[src/rtl/pipe_stage_elastic.sv]
// pipe_stage_elastic: valid/ready pipeline register with flush and optional two-entry skid buffer
module pipe_stage_elastic #(
  parameter int DATA_W = 101,
  parameter int CTRL_W = 3,
  parameter int SKID   = 1
) (
  input  logic              clk,
  input  logic              rst,
  input  logic              flush,
  input  logic              in_valid,
  output logic              in_ready,
  input  logic [DATA_W-1:0] in_data,
  input  logic [CTRL_W-1:0] in_ctrl,
  output logic              out_valid,
  input  logic              out_ready,
  output logic [DATA_W-1:0] out_data,
  output logic [CTRL_W-1:0] out_ctrl,
  output logic [1:0]        occupancy
);
  logic              m_valid, s_valid;
  logic [DATA_W-1:0] m_data, s_data;
  logic [CTRL_W-1:0] m_ctrl, s_ctrl;
  logic              it, m_free;
  // Without skid, in_ready is combinational so the skid entry can never be loaded
  always_comb begin
    in_ready  = (SKID != 0) ? ~s_valid : (out_ready | ~m_valid);
    it        = in_valid & in_ready;
    m_free    = ~m_valid | out_ready;
    out_valid = m_valid;
    out_data  = m_data;
    out_ctrl  = m_valid ? m_ctrl : '0;
    occupancy = {1'b0, m_valid} + {1'b0, s_valid};
  end
  always_ff @(posedge clk) begin
    if (rst || flush) begin
      m_valid <= 1'b0;
      m_data  <= '0;
      m_ctrl  <= '0;
      s_valid <= 1'b0;
      s_data  <= '0;
      s_ctrl  <= '0;
    end else if (m_free) begin
      m_valid <= s_valid | it;
      m_data  <= s_valid ? s_data : it ? in_data : m_data;
      m_ctrl  <= s_valid ? s_ctrl : it ? in_ctrl : '0;
      s_valid <= 1'b0;
    end else if (it) begin
      s_valid <= 1'b1;
      s_data  <= in_data;
      s_ctrl  <= in_ctrl;
    end
  end
endmodule

[config.mk]
export PLATFORM = ihp-sg13g2
export DESIGN_NAME = pipe_stage_elastic
export DESIGN_NICKNAME = d
export VERILOG_FILES = /design/src/rtl/pipe_stage_elastic.sv
export SDC_FILE = /design/constraint.sdc
export NUM_CORES = 1
export LEC_CHECK = 0
export BUFFER_PORTS_ARGS = -buffer_cell sg13g2_buf_2
export CAP_MARGIN = 20
export CORE_ASPECT_RATIO = 0.5
export CORE_MARGIN = 25
export CORE_UTILIZATION = 35
export DETAILED_ROUTE_END_ITERATION = 10
export PLACE_DENSITY = 0.54
export SETUP_SLACK_MARGIN = 0.05
export SLEW_MARGIN = 20
export SYNTH_ARGS = -nofsm -noshare
export SYNTH_HDL_FRONTEND = slang
export SYNTH_SLANG_ARGS = --single-unit
[constraint.sdc]
create_clock -name clk -period 1.1 [get_ports clk]
set_clock_uncertainty 0.1 [all_clocks]
set_input_delay 0.165 -clock clk [delete_from_list [all_inputs] [get_ports clk]]
set_output_delay 0.165 -clock clk [all_outputs]
set_load 0.02 [all_outputs]
# Word-level counts from Yosys, hierarchy flattened
# Index checks and enable logic that the tools add are counted.
dict set report op_classes {
  n_addsub 1
  multipliers 0
  div_mod_pow 0
  magnitude_cmp 0
  eq_ne 0
  shifts 0
  n_mux 5
  n_bitwise 6
  reduce_logical 5
}
# operator n
set ops {}
lappend ops {{$mux W101} 2}
lappend ops {{$mux W3} 3}
lappend ops {{$reduce_and A2 Y1} 2}
lappend ops {{$not A1 Y1} 3}
lappend ops {{$add A1 B1 Y2} 1}
lappend ops {{$or A1 B1 Y1} 2}
lappend ops {{$reduce_bool A2 Y1} 1}
lappend ops {{$reduce_or A2 Y1} 1}
lappend ops {{$and A1 B1 Y1} 1}
lappend ops {{$logic_or A1 B1 Y1} 1}
dict set report word_totals {
  register_bits 210
  latch_bits 0
  ramBits 0
  romBits 0
  in_bits 109
  out_inout_bits 108
  word_cells 23
  n_memories 0
}

# Depth between registers and ports, before layout
# Gate-level depths: netlist of run 1.
dict set report depth {
  ltp_word 4
  depth_mapped 7
  ltp_nobuf 3
}

# Worst setup path before layout of run 1
# Ideal clock, no wire load.
dict set report synth_path {
  path_kind {register to register}
  from {register m_valid, in the netlist out_valid}
  to {register s_data[0]}
  setup_ns 0.126
  arrival_time_ns 0.834
  required_ns 0.874
  path_slack_ns 0.040
  stages_incl_launch_ff 8
  path_buffers 4
  synth_period_minus_slack_ns 1.060
  cell_sequence {dfrbpq_1 -> buf_8 -> nor2b_2 -> buf_8 -> buf_16 -> buf_16 -> nand3_1 -> a21oi_1}
}
dict set report synth_via {
  elab_chain_len 4
}
# element line_no
set synth_rtl {}
lappend synth_rtl {{start: declaration} 20} ;# logic m_valid, s_valid;
lappend synth_rtl {{start signal: assignment} 43} ;# m_valid <= s_valid | it;
lappend synth_rtl {{$not A1 Y1} 28} ;# m_free = ~m_valid | out_ready;
lappend synth_rtl {{$or A1 B1 Y1} 28}
lappend synth_rtl {{$not A1 Y1 (no line)} -}
lappend synth_rtl {{$reduce_and A2 Y1 (no line)} -}
lappend synth_rtl {{end signal: assignment} 49} ;# s_data <= in_data;
lappend synth_rtl {{end: declaration} 21} ;# logic [DATA_W-1:0] m_data, s_data;
# No other way between the ends.
# A chain may end at the register's enable or synchronous reset.

# Final worst setup path of run 1
dict set report layout_path {
  from {register s_valid}
  to {register s_data[42]}
}
dict set report layout_via {
  elab_chain_len 3
}
# element line_no
set layout_rtl {}
lappend layout_rtl {{start: declaration} 20}
lappend layout_rtl {{start signal: assignment} 39} ;# s_valid <= 1'b0;
lappend layout_rtl {{start signal: assignment} 46} ;# s_valid <= 1'b0;
lappend layout_rtl {{start signal: assignment} 48} ;# s_valid <= 1'b1;
lappend layout_rtl {{$not A1 Y1} 26} ;# in_ready = (SKID != 0) ? ~s_valid : (out_ready | ~m_valid);
lappend layout_rtl {{$and A1 B1 Y1} 27} ;# it = in_valid & in_ready;
lappend layout_rtl {{$reduce_and A2 Y1 (no line)} -}
# No other way between the ends.

==> impl_metrics.yaml, run 1 <==
detailed_routing:
  wl_per_cell_um: 27.4
  ant_nets: 0
  postRouteWirelength_um: 48800
  drtIter0Drc: 420
  dr.pass1.iters: 4
  via_per_inst: 5.53
  vias: 9840
  drc: 0
die:
  taps: 0
  chipHeight_um: 221
  die_x_um: 392
  core_area_um2: 56800
  die_area_um2: 86700
  ios: 217
  rows: 44
  start_util_pct: 36.1
sta:
  setup_ws_ns: -0.0598
  period_share_pct: 105
  drv_fanout: 0
  timing.final.crit_period_ns: 1.16
  rsz0062_at_grt: "yes"
  timing.fmax_ghz: 0.862
  max_slew_margin_pct: 91.1
  tightest_slew_ns: 0.222
  setup_viol: 20
  tns_ns: -0.246
  hold_viol_final: 0
  slew_viol_final: 0
  whs_ns: 0.0409
flow_run:
  cap_viol_max_count: 0
grt:
  grtUsagemetal3_pct: 10.2
  gr-total-overflow: 0
  grt_usage_pct: 7.16
  grt_pass1_vias: 10700
  antenna_found_initial: 0
  grt_use_metal2_pct: 19.3
  grt_max_degree: 9
  busiest_layer: "Metal2"
  use_metal4_pct: 0.123
  grt_pass1_wl_um: 74500
cts:
  path_clk_slew_ns: 0.03
  worstSkewPairLatency_ns: 0.25
  cts_max_level: 2
  clock_sinks: 210
  cts_tree: "built"
  ctsRootBufferMaster: "buf_16"
  clockBufferDepth: 3
  numCtsBuffers: 32
critical_path:
  crit_required_ns: 1.12
  endpoint_kind: "register"
  worst-path-max-fanout: 6
  rr_startpoint: "s_valid"
  crit_path_end: "s_data[42]"
  regToRegSetupSlack_ns: -0.06
  startpoint: "s_valid"
  arrival_ns: 1.18
  crit_type: "reg2reg"
  critPathLaunchType: "register"
  ff2ff_path_depth: 7
  r2r-end: "s_data[42]"
synth:
  synth_compound_area_share_pct: 14.1
  synth_mux_area_share_pct: 8.94
  synth.avg_cell_area_um2: 18.8
  ys_ff_latch: 210
  synth_cell_types: 21
  synth_comb_area_leader: "simple AND/OR/NAND/NOR gates"
  postSynthCellCount: 1088
  yosys_warnings: 1
  netlist_area_um2: 20500
  ys_seq_area_share_pct: 50.2
  synth-xor-area-share_pct: 0.0708
  synth-simple-area-share_pct: 14.3
placed_design:
  gp_congestion: 0.480
  port_buffers: 216
  dp_cells: 1625
  dp_hpwl_um: 38300
pwr:
  power_density_nw_per_um2: 657
  vdd_ir_drop_max_v: 0.0146
  p_leak_uw: 1.96
final_layout:
  drive_above_1_share_pct: 29.0
  nNetsFinal: 1887
  final_common_cell: "buf_2"
  fill_cells: 3131
  fin_cells: 1778
  mostFrequentLayoutCells: "259 x buf_2, 210 x tiehi, 208 x dfrbpq_1, 202 x a21oi_1, 154 x nor3_1"
  syn_to_final_growth_pct: 44.4
  diodes: 0
hold_path:
  whs_path_depth: 3
  min-delay-start: "in_data[77]"
  hold_class: "in2reg"
run_status:
  violations: "negative setup slack"
  status: "finished with violations"
==> synthesized netlist by cell type, drive strengths merged <==
cell type	count	share of area (%)
a21oi	209	9.3
a22oi	3	0.16
and2	4	0.18
buf	133	12
dfrbpq	210	50
inv	1	0.027
mux2	101	8.9
nand2b	2	0.089
nand3	104	4.6
nor2	2	0.071
nor2b	5	0.26
nor3	203	9.0
o21ai	107	4.7
or2	2	0.089
tiehi	1	0.035
xor2	1	0.071
==> area by class of cell <==
class	count	area [um^2]	area share (%)
Multi-Input combinational cell	743	8080	27.3
Timing Repair Buffer	580	8140	27.5
Inverter	1	10.9	0.0368
Sequential cell	210	10300	34.8
Clock buffer	34	1540	5.21
Tie cell	210	1520	5.15
==> sequential cells by signal, indices dropped and copies added (netlist names) <==
register / count
out_data: 101
s_data: 101
m_ctrl: 3
s_ctrl: 3
out_valid: 1
s_valid: 1
==> repair_timing <==
item,in CTS,in global routing
gates resized for setup,77,73
setup endpoints to repair,208,209
pin swaps,15,36
setup buffers,10,9
hold buffers,100,0
hold endpoints to repair,100,0
==> power by group <==
part | switching (uW) | internal (uW)
Combinational | 919 | 1050
Clock | 2340 | 4490
Sequential | 66.1 | 10600
==> critical path, cell delays in order, from the launching register on <==
cell      delay [ns]
dfrbpq_2        0.20
buf_2           0.09
nand2b_2        0.12
buf_8           0.09
buf_16          0.08
buf_16          0.07
o21ai_1         0.17
a21oi_2         0.11
==> per-stage QoR <==
stage	utilization, %	total power (uW)	cell area [um^2]	setup slack (ns)
after detailed placement	44.1	12300	25100	-0.0998
after floorplan	-	11700	22000	0.0880
after CTS	51.0	19500	29000	-0.0150
after global routing	52.1	20000	29600	-0.0968
final	52.1	19400	29600	-0.0598
after global placement	44.1	12300	25100	-0.0609
==> worst min-delay path by stage <==
stage / to / slack, ns
final: s_data[77] / 0.04
after global placement: out_data[56] / 0.18
after CTS: s_ctrl[0] / 0.003
after floorplan: s_ctrl[0] / 0.17
after detailed placement: out_data[47] / 0.18
after global routing: s_data[77] / 0.005
==> kinds of logic after synthesis <==
family	count (synthesis)
flops	210
other cells	1
xor+xnor	1
mux	101
simple gates	322
compound gates	319
buf+inv	134
==> layer usage <==
metal	up-vias	routed length [um]
Metal2	4434	29800
Metal4	2	583
Metal1	5299	-
Metal5	-	7
Metal3	105	18400
Note: power is estimated with default switching activity, not from simulation.
==> run 2: changes to the inputs <==
CAP_MARGIN = 0   (was 20)
CORE_UTILIZATION = 45   (was 35)
PLACE_DENSITY = 0.66   (was 0.54)
clock period = 1.42 ns   (was 1.1 ns; I/O delays follow)
==> impl_metrics.yaml, run 2 (same netlist as run 1, synthesis figures left out) <==
final_layout:
  multiInputGateArea_um2: 7670
  mostFrequentLayoutCells: "256 x buf_2, 210 x tiehi, 209 x a21oi_1, 209 x dfrbpq_1, 203 x nor3_1"
  postLayoutCoreUtil_pct: 57.0
  drive_above_1_share_pct: 19.7
  fill_cells: 2405
  regArea_um2: 10300
  syn_to_final_growth_pct: 23.5
  diodes: 0
  nNetsFinal: 1764
  final_common_cell: "buf_2"
critical_path:
  crit_required_ns: 1.11
  cp_common_cell: "buf_8"
  critPathLaunchType: "register"
  worst-path-max-fanout: 8
  cpPeakStageDelay_ns: 0.20
  arrival_ns: 0.98
  crit_slowest_cell: "dfrbpq_2"
  r2r-end: "out_data[28]"
  crit_buf_inv: 7
  ff2ff_path_depth: 7
  crit_type: "reg2out"
  endpoint_kind: "output pin"
  rr_startpoint: "s_valid"
  cp_top_family: "buffers and inverters"
  critical_path.cell_chain: "buf_8 -> buf_16 -> buf_8 -> buf_8 -> buf_1 -> inv_1 -> buf_2"
  regToRegSetupSlack_ns: 0.13
sta:
  rsz0062_at_grt: "no"
  tns_ns: 0
  max_slew_margin_pct: 90.5
  slew_viol_final: 0
  timing.fmax_ghz: 0.773
  setup_viol: 0
  timing.final.crit_period_ns: 1.29
  hold_viol_final: 0
  whs_ns: 0.0453
  tightest_slew_ns: 0.239
  period_share_pct: 91.1
  drv_fanout: 0
  setup_ws_ns: 0.127
detailed_routing:
  postRouteWirelength_um: 45400
  drc: 0
  wl_metal2_um: 26800
  drtIter0Drc: 429
  dr.pass1.iters: 5
  dr_wl_metal3_um: 18000
  wl_metal4_um: 609
  vias: 9451
  ant_nets: 0
  wl_per_cell_um: 27.4
  via_per_inst: 5.71
grt:
  grt_pass1_vias: 10000
  grt_pass1_wl_um: 69000
  gr-total-overflow: 0
  grt_usage_pct: 8.18
  grt_max_degree: 9
  antenna_found_initial: 0
die:
  taps: 0
  die_area_um2: 70700
  chipHeight_um: 201
  die_x_um: 352
  rows: 39
  ios: 217
  core_area_um2: 44400
  start_util_pct: 46.2
hold_path:
  whs_path_depth: 3
  min-delay-start: "in_data[67]"
  holdPathEnd: "s_data[67]"
  hold_class: "in2reg"
cts:
  worstSkewPairLatency_ns: 0.25
  holdBufCountCts: 0
  clockBufferDepth: 3
  cts_tree: "built"
  path_clk_slew_ns: 0.03
  ctsRootBufferMaster: "buf_16"
  cts_max_level: 2
  numCtsBuffers: 32
  clock_sinks: 210
placed_design:
  gp_congestion: 0.529
  port_buffers: 216
  dp_hpwl_um: 36300
  post-place-ws_ns: 0.00268
flow_run:
  cap_viol_max_count: 0
pwr:
  p_leak_uw: 1.34
  vdd_ir_drop_max_v: 0.0129
  power.total_uw: 14600
  power_density_nw_per_um2: 576
run_status:
  status: "completed"
-- run 2: cell count changes in the layout (fill, tap and decap cells not counted), moves of 3 or more --
| cell | before | now |
|---|---|---|
| buf_4 | 28 | 8 |
| buf_1 | 65 | 168 |
| dlygate4sd3_1 | 100 | 0 |
| a21oi_1 | 202 | 209 |
| buf_8 | 116 | 24 |
| buf_16 | 46 | 35 |
| buf_2 | 259 | 256 |
| nor3_1 | 154 | 203 |
| a21oi_2 | 7 | 0 |
| nor3_2 | 49 | 0 |
-- run 2: layout make-up --
class,count,share of cell area [%]
Clock buffer,34,6.10
Inverter,1,0.0215
Multi-Input combinational cell,743,30.3
Sequential cell,210,40.7
Tie cell,210,6.02
Timing Repair Buffer,457,16.9
-- run 2: report_power, final --
| group | internal (uW) | total (uW) | switching [uW] |
|---|---|---|---|
| combinational | 433 | 1060 | 625 |
| clock | 3480 | 5280 | 1800 |
| sequential | 8190 | 8230 | 46.1 |
-- run 2: worst max path at each step --
stage          startpoint           end  slack [ns]  cells past startpoint
2_1_floorplan   out_valid     s_data[0]        0.36                      7
3_3_place_gp          rst    s_data[95]        0.11                      6
3_5_place_dp      s_valid     m_ctrl[2]       0.003                      9
4_1_cts           s_valid      in_ready        0.05                      7
5_1_grt           s_valid  occupancy[0]        0.04                      5
6_report          s_valid      in_ready        0.13                      7
-- run 2: per-stage QoR --
| stage | cells | cell area (um^2) |
|---|---|---|
| after global placement | 1619 | 23700 |
| final | 1655 | 25300 |
| after CTS | 1654 | 25300 |
| after floorplan | 1297 | 22000 |
| after global routing | 1655 | 25300 |
| after detailed placement | 1621 | 23700 |
-- run 2: repair_timing --
action | CTS | global route
setup endpoints to repair | 8 | 7
resized for setup | 8 | 2
setup buffers | 0 | 1
-- run 2: worst min-delay path, stage by stage --
cell,delay (ns)
buf_2,0.06
nand3_1,0.04
a21oi_1,0.05
-- run 2: layer usage --
metal | track usage (%) | share of wire [%]
Metal2 | 21.7 | 59
Metal3 | 12.1 | 40
Metal5 | 0 | 0
Metal4 | 0 | 1.3
==> run 3: changes to the inputs <==
CORE_ASPECT_RATIO = unset   (was 0.5)
SLEW_MARGIN = unset   (was 20)
==> impl_metrics.yaml, run 3 (same netlist as run 1, synthesis figures left out) <==
cts:
  cts_tree: "built"
  clock_sinks: 210
  clockBufferDepth: 3
  numCtsBuffers: 32
  cts_max_level: 2
  worstSkewPairLatency_ns: 0.31
  ctsRootBufferMaster: "buf_8"
  path_clk_slew_ns: 0.03
die:
  die_area_um2: 69400
  core_area_um2: 45000
  rows: 56
  taps: 0
  chipHeight_um: 263
  start_util_pct: 45.5
  die_x_um: 263
  ios: 217
detailed_routing:
  ant_nets: 0
  drtIter0Drc: 485
  drc: 0
  postRouteWirelength_um: 47500
  via_per_inst: 5.74
  wl_per_cell_um: 27.3
  vias: 10000
  dr.pass1.iters: 5
sta:
  timing.final.crit_period_ns: 1.28
  setup_viol: 0
  tightest_slew_ns: 0.331
  rsz0062_at_grt: "yes"
  tns_ns: 0
  timing.fmax_ghz: 0.781
  period_share_pct: 90.2
  hold_viol_final: 0
  slew_viol_final: 0
  drv_fanout: 0
  max_slew_margin_pct: 86.8
pwr:
  power.total_uw: 14400
  vdd_ir_drop_max_v: 0.00760
  p_leak_uw: 1.32
  power_density_nw_per_um2: 541
final_layout:
  mostFrequentLayoutCells: "272 x buf_2, 210 x tiehi, 209 x a21oi_1, 209 x dfrbpq_1, 203 x nor3_1"
  design_area_um2: 26700
  final_common_cell: "buf_2"
  postLayoutCoreUtil_pct: 59.3
  diodes: 0
  nNetsFinal: 1853
  drive_above_1_share_pct: 19.2
  syn_to_final_growth_pct: 30.2
critical_path:
  crit_type: "reg2reg"
  endpoint_kind: "register"
  worst-path-max-fanout: 8
  crit_required_ns: 1.49
  critPathLaunchType: "register"
  arrival_ns: 1.35
placed_design:
  placed_area_um2: 23500
  gp_congestion: 0.543
  port_buffers: 216
  dp_hpwl_um: 36900
grt:
  grt_pass1_vias: 10400
  gr-total-overflow: 0
  antenna_found_initial: 0
  grt_max_degree: 9
  grt_usage_pct: 8.82
  grt_pass1_wl_um: 72200
run_status:
  status: "completed"
flow_run:
  cap_viol_max_count: 0
hold_path:
  hold_class: "in2reg"
-- run 3: changes by cell type in the layout (fill, tap and decap cells not counted), sizes merged --
cell and change:
dlygate4sd3 +99, buf -10
-- run 3: timing repair --
item | in CTS | in global routing
endpoints found under the setup margin | 4 | 65
hold buffers | 98 | 1
setup buffers | 2 | 0
resized for setup | 8 | 17
endpoints found under the hold margin | 98 | 1
-- run 3: worst max-delay path: stages, from the launching register on --
cell      delay, ns
dfrbpq_2       0.21
buf_1          0.13
nand2b_1       0.11
buf_1          0.21
buf_1          0.21
o21ai_1        0.09
a21oi_1        0.09
-- run 3: final cells by class --
class,count,area (um^2)
timing repair buffer,546,5760
sequential,210,10300
tie,210,1520
clock buffer,34,1430
multi-input combinational,743,7670
fill,2387,18300
inverter,1,5.44
-- run 3: where the power goes --
group	switching (uW)	internal, uW
logic	659	569
registers	49.9	8180
clock network	1770	3210
-- run 3: path summary, 6_finish.rpt --
kind	slack [ns]	depth (start not counted)	startpoint	end
worst min register to register	0.19	2	out_data[95]	out_data[95]
worst max register to register	0.14	6	s_valid	s_data[91]
worst min-delay path	0.01	3	in_data[73]	s_data[73]
worst max-delay path	0.14	6	s_valid	s_data[91]
-- run 3: metal layers --
layer / routed length, um / track usage (%)
Metal2: 26100 / 22.4
Metal3: 20400 / 13.7
Metal4: 1120 / 0.162
Metal5: 0 / 0
-- run 3: metrics by stage --
| stage | setup slack (ns) | hold slack (ns) | cells |
|---|---|---|---|
| after floorplan | 0.360 | 0.183 | 1297 |
| after global placement | 0.0801 | 0.181 | 1608 |
| after detailed placement | 0.0424 | 0.183 | 1609 |
| after CTS | 0.0619 | 0.00107 | 1743 |
| after global routing | 0.0361 | 0.00723 | 1744 |
| final | 0.139 | 0.0143 | 1744 |
